### config.mk
export PLATFORM = ihp-sg13g2
export DESIGN_NAME = seg7_scan_driver
export DESIGN_NICKNAME = d
export VERILOG_FILES = /design/src/rtl/seg7_pkg.sv /design/src/rtl/seg7_glyph.sv /design/src/rtl/seg7_scan_driver.sv
export SDC_FILE = /design/constraint.sdc
export NUM_CORES = 1
export LEC_CHECK = 0
export BUFFER_PORTS_ARGS = -buffer_cell sg13g2_buf_2
export CELL_PAD_IN_SITES_DETAIL_PLACEMENT = 0
export CELL_PAD_IN_SITES_GLOBAL_PLACEMENT = 1
export CORE_MARGIN = 17
export CORE_UTILIZATION = 48
export CTS_CLUSTER_DIAMETER = 40
export DETAILED_ROUTE_END_ITERATION = 7
export GPL_TIMING_DRIVEN = 0
export PLACE_DENSITY_LB_ADDON = 0.1
export SYNTH_ARGS = -nofsm -noshare
export SYNTH_HDL_FRONTEND = slang
export SYNTH_SLANG_ARGS = --single-unit
### constraint.sdc
create_clock -name clk -period 1.6 [get_ports clk]
set_clock_uncertainty 0.1 [all_clocks]
set_input_delay 0.16 -clock clk [delete_from_list [all_inputs] [get_ports clk]]
set_output_delay 0.16 -clock clk [all_outputs]
set_load 0.02 [all_outputs]
### src/rtl/seg7_pkg.sv
// seg7_pkg: segment bit order, glyph table and nibble-to-glyph decode
package seg7_pkg;
  localparam int SEG_A = 0;
  localparam int SEG_G = 6;
  localparam logic [6:0] GLYPH_DASH = 7'(1 << SEG_G);
  localparam logic [6:0] GLYPHS [16] = '{
    7'h3F, 7'h06, 7'h5B, 7'h4F, 7'h66, 7'h6D, 7'h7D, 7'h07,
    7'h7F, 7'h6F, 7'h77, 7'h7C, 7'h39, 7'h5E, 7'h79, 7'h71
  };
  function automatic logic [6:0] glyph_decode(input logic [3:0] nib, input logic hex);
    return (nib > 4'd9 && !hex) ? GLYPH_DASH : GLYPHS[nib];
  endfunction
endpackage

### src/rtl/seg7_glyph.sv
// seg7_glyph: active-high {G..A} pattern for one nibble
module seg7_glyph
  import seg7_pkg::*;
(
  input  logic [3:0] nib,
  input  logic       hex,
  output logic [6:0] seg
);
  assign seg = glyph_decode(nib, hex);
endmodule

### src/rtl/seg7_scan_driver.sv
// seg7_scan_driver: multiplexed N-digit 7-segment driver with tear-free loads and PWM
module seg7_scan_driver
  import seg7_pkg::*;
#(
  parameter int DIGITS         = 4,
  parameter int DWELL_CYCLES   = 3000,
  parameter int GAP_CYCLES     = 64,
  parameter int SEG_ACTIVE_LOW = 1,
  parameter int DIG_ACTIVE_LOW = 1
) (
  input  logic                  clk,
  input  logic                  rst_n,
  input  logic                  load_valid,
  output logic                  load_ready,
  input  logic [4*DIGITS-1:0]   load_value,
  input  logic [DIGITS-1:0]     load_dp,
  input  logic [DIGITS-1:0]     load_blank,
  input  logic                  load_hex,
  input  logic [2:0]            brightness,
  output logic [6:0]            seg,
  output logic                  dp,
  output logic [DIGITS-1:0]     dig,
  output logic                  frame_done
);
  localparam int CW = DWELL_CYCLES > 1 ? $clog2(DWELL_CYCLES) : 1;
  localparam int IW = DIGITS > 1 ? $clog2(DIGITS) : 1;
  localparam int PW = $clog2(8 * DWELL_CYCLES) + 1;
  localparam logic SP = 1'(SEG_ACTIVE_LOW);
  localparam logic DP = 1'(DIG_ACTIVE_LOW);
  logic [CW-1:0]       cnt;
  logic [IW-1:0]       idx;
  logic [4*DIGITS-1:0] sh_val, d_val;
  logic [DIGITS-1:0]   sh_dp, sh_blank, d_dp, d_blank;
  logic                sh_hex, d_hex, pending;
  logic [2:0]          bri;
  logic                last_cnt, boundary, lit;
  logic [PW-1:0]       lim, ofs;
  logic [3:0]          nib;
  logic [6:0]          glyph, seg_on;
  assign load_ready = !pending;
  assign last_cnt   = cnt == CW'(DWELL_CYCLES - 1);
  assign boundary   = last_cnt && idx == IW'(DIGITS - 1);
  assign nib        = d_val[{idx, 2'b00} +: 4];
  seg7_glyph u_glyph (.nib(nib), .hex(d_hex), .seg(glyph));
  // PWM window: lit after the anti-ghost gap for (bri+1)/8 of the remaining slot
  always_comb begin
    lim    = ((PW'(bri) + PW'(1)) * PW'(DWELL_CYCLES - GAP_CYCLES)) >> 3;
    ofs    = PW'(cnt) - PW'(GAP_CYCLES);
    lit    = cnt >= CW'(GAP_CYCLES) && ofs < lim;
    seg_on = d_blank[idx] ? 7'h00 : glyph;
  end
  // scan counters, load handshake, frame-synchronous display/brightness update, pin registers
  always_ff @(posedge clk or negedge rst_n) begin
    if (!rst_n) begin
      cnt        <= '0;
      idx        <= '0;
      pending    <= 1'b0;
      sh_val     <= '0;
      sh_dp      <= '0;
      sh_blank   <= '1;
      sh_hex     <= 1'b0;
      d_val      <= '0;
      d_dp       <= '0;
      d_blank    <= '1;
      d_hex      <= 1'b0;
      bri        <= 3'd7;
      seg        <= {7{SP}};
      dp         <= SP;
      dig        <= {DIGITS{DP}};
      frame_done <= 1'b0;
    end else begin
      cnt <= last_cnt ? '0 : cnt + 1'b1;
      if (last_cnt) idx <= idx == IW'(DIGITS - 1) ? '0 : idx + 1'b1;
      if (load_valid && !pending) begin
        sh_val   <= load_value;
        sh_dp    <= load_dp;
        sh_blank <= load_blank;
        sh_hex   <= load_hex;
        pending  <= 1'b1;
      end
      if (boundary) begin
        bri <= brightness;
        if (pending) begin
          d_val   <= sh_val;
          d_dp    <= sh_dp;
          d_blank <= sh_blank;
          d_hex   <= sh_hex;
          pending <= 1'b0;
        end
      end
      seg        <= seg_on ^ {7{SP}};
      dp         <= (!d_blank[idx] && d_dp[idx]) ^ SP;
      dig        <= (lit ? DIGITS'(1) << idx : '0) ^ {DIGITS{DP}};
      frame_done <= boundary;
    end
  end
endmodule

==> summary.txt <==
Pwr
  • Int Power: 0.00367 W
  • Comb pwr share: 3.3%
  • P_leak: 416 nW
  • P_sw: 0.000621 W
  • Reg power frac: 65.8%
  • Clock power share: 30.9%
  • Largest vdd supply drop: 7970 uV
  • Switching share of power: 14.5%
  • Power consumption: 0.00429 W
  • Power Dens Cells: 462 nW/um^2

STA
  • Worst-Margin Slew: 0.329 ns
  • Hold Vio Cnt, Final: 0
  • Rel. slew slack: 86.9%
  • Final setup fails: 0
  • Crit path time final: 1.58 ns
  • Fmax: 635 MHz
  • Fin crit share: 98.4%
  • Slew Viols, Final: 0
  • Final worst slack: 0.0250 ns
  • Max-fanout violation count: 1

Yosys
  • Synth cell types: 32
  • Post-Synthesis Cell Area: 7330 sq um
  • Largest cells by area after synthesis: dfrbpq_1, mux2_1, o21ai_1
  • Post-synthesis sequential area ratio: 54.1%
  • Top-count cell post-synth: dfrbpq_1
  • Mapped Cells: 375
  • FF+latch count, synth: 81
  • Yosys top cell area share: 54.1%
  • Synth top cells by count: dfrbpq_1, mux2_1, nor2_1
  • Synthesized Nets: 406
  • Yosys top cell by area: dfrbpq_1
  • Yosys warns: 1
  • Synth Flop Type: dfrbpq_1
  • Syn avg cell area: 19.5 sq um

Critical path
  • Critical Path RT: 1.71 ns
  • Crit path max-delay family: simple AND/OR/NAND/NOR gates
  • Crit end category: flop
  • CP max FO: 8
  • WP data arrival: 1.68 ns
  • CP startpoint kind: flop
  • Reg-to-Reg Start: cnt[6]$_DFF_PN0_
  • Most used cell, CP: buf_8
  • Cell Chain, Critical Path: nand2b_2 -> nor4_2 -> and4_1 -> buf_8 -> buf_16 -> nand3_1 -> buf_8 -> buf_8 -> buf_16 -> mux2_1
  • Reg2reg setup slack: 0.02 ns
  • Worst path max stage delay: 0.21 ns
  • Buf/Inv on CP: 5
  • R2R depth: 10
  • CP max stage cell: and4_1
  • Critical register-to-register path endpoint: d_val[15]$_DFFE_PN0P_
  • WS Path Type: reg -> reg

Die
  • Die ar.: 24800 sq um
  • Core ar.: 14900 sq um
  • Cell row count: 32
  • Tap Cells: 0
  • Starting Density: 49.3%
  • I/O pin cnt: 45
  • Chip width: 158 um
  • Die Y: 158 um

Run
  • Max Cap Violations: 0

Route
  • Drt wl/cell: 24.2 um
  • Vias: 3040
  • DRT Pass-1 Iters: 4
  • Routed Antenna Nets: 0
  • # DRC: 0
  • Via density: 5.75
  • Initial DRC count: 126
  • Routed wire length: 12800 um

Hold path
  • Worst Hold Class: in -> async

Finish
  • Share of layout cells above drive strength 1: 18.9%
  • Area Overhead vs Synth: 26.7%
  • Post-Layout Inst Area: 9280 sq um
  • Antenna cells: 0
  • Fin nets: 547

Clocking
  • Depth of the CTS H-tree: 4
  • CTS tree: done
  • CTS buffer count: 17
  • CTS root buffer: buf_4
  • Worst-Skew Late Latency: 0.33 ns
  • Sink Count: 81
  • Clock-pin slew on the worst setup and hold paths: 0.03 ns
  • Clock buffer depth: 2

Placed design
  • Placed Instance Area: 7960 sq um
  • # port buffers: 44
  • Final HPWL from detailed placement: 9250 um
  • RD Place Congestion: 0.473
  • Pre-CTS WS: -0.331 ns

Global routing
  • Pin count of the biggest net entering global routing: 17
  • GRT Total Usage: 7.23%
  • First-pass GRT wire length: 20500 um
  • Gr ovfl total: 0
  • Vias in the first global route: 3180
  • Initial antenna violation count: 0

Outcome
  • Failing checks: fanout limit
  • Status: complete, but fails checks
[kinds of logic (layout without fill, tap and decap cells)]
group | Yosys count | in the layout | synth area share (%)
simple gates | 115 | 115 | 13.9
xor+xnor | 20 | 20 | 3.96
compound gates | 57 | 57 | 7.99
mux | 52 | 52 | 14.5
flops | 81 | 81 | 54.1
buf+inv | 50 | 204 | 5.47
[cell usage in the layout, fill, tap and decap left out, types with 2 or more instances in the layout]
cell	Yosys	layout
nor3_1	6	6
buf_1	9	46
inv_1	29	44
nand2_1	28	28
and4_1	3	3
buf_4	2	5
a21oi_1	10	10
o21ai_1	28	28
buf_2	6	54
mux2_1	46	46
dfrbpq_2	0	5
dfrbpq_1	81	76
xor2_1	4	4
nor2b_1	10	9
mux4_1	6	6
nand2b_2	0	2
buf_16	0	4
a221oi_1	6	6
nand3_1	5	5
nor2_1	31	31
nand4_1	3	3
xnor2_1	16	16
a22oi_1	6	6
nand2b_1	11	9
nor4_2	2	4
and2_1	4	4
a21o_1	7	7
dlygate4sd3_1	0	29
or2_1	2	2
or4_1	2	2
buf_8	4	22
[how the worst max path moves through the flow]
stage                       start  depth (start not counted)  slack (ns)               endpoint
3_5_place_dp     cnt[0]$_DFF_PN0_                         10       -0.33  d_val[12]$_DFFE_PN0P_
5_1_grt          cnt[9]$_DFF_PN0_                         11       -0.07  d_val[12]$_DFFE_PN0P_
6_report         cnt[6]$_DFF_PN0_                         10        0.02  d_val[15]$_DFFE_PN0P_
3_3_place_gp   idx[1]$_DFFE_PN0P_                          6        0.06       seg[3]$_DFF_PN1_
4_1_cts          cnt[9]$_DFF_PN0_                         11     -0.0002  d_val[12]$_DFFE_PN0P_
2_1_floorplan    cnt[0]$_DFF_PN0_                          8        0.25      d_hex$_DFFE_PN0P_
[layer usage]
layer	vias up	wire length, um	part of all wire (%)	track usage [%]
Metal1	1657	-	-	-
Metal2	1345	6940	54	17.5
Metal3	38	5690	44	12.0
Metal4	0	176	1.4	0
Metal5	-	0	0	0
[flip-flops by register name (all words and copies together) (netlist names)]
signal      count
d_val          16
sh_val         16
cnt            12
seg             7
d_blank         4
d_dp            4
dig             4
sh_blank        4
sh_dp           4
bri             3
idx             2
d_hex           1
dp              1
frame_done      1
pending         1
sh_hex          1
[stage by stage]
stage | hold slack [ns] | cells | setup TNS (ns) | util (%)
after floorplan | 0.141 | 375 | 0 | -
after global placement | 0.172 | 419 | 0 | 52.0
after detailed placement | 0.183 | 451 | -7.04 | 53.6
after CTS | 0.0738 | 515 | -0.000229 | 60.7
after global routing | 0.0563 | 529 | -1.03 | 62.5
final | 0.0869 | 529 | 0 | 62.5
[what timing repair did]
item                       4_1_cts  5_1_grt
hold endpoints to repair        29        0
cloned                           0        0
setup endpoints to repair       31       34
gates resized for setup         18       19
hold buffers                    29        0
pin swaps                        4        6
setup buffers                    4       15
[power groups by stage]
stage,sequential [W],clock [W],combinational [W]
2_1_floorplan,0.00284,0,0.0000374
3_3_place_gp,0.00285,0,0.0000877
3_5_place_dp,0.00285,0,0.000101
4_1_cts,0.00282,0.00135,0.000144
5_1_grt,0.00283,0.00144,0.000157
6_report,0.00282,0.00132,0.000143
[final cells by class]
cell class / count / area (sq um)
plain buffers: 19 / 258
clock buffers: 17 / 392
clock inverters: 15 / 81.6
fillers: 741 / 5580
inverters: 29 / 158
multi-input cells: 244 / 3000
flip-flops and latches: 81 / 3980
repair buffers: 124 / 1420
Note: power is estimated with default switching activity, not from simulation.
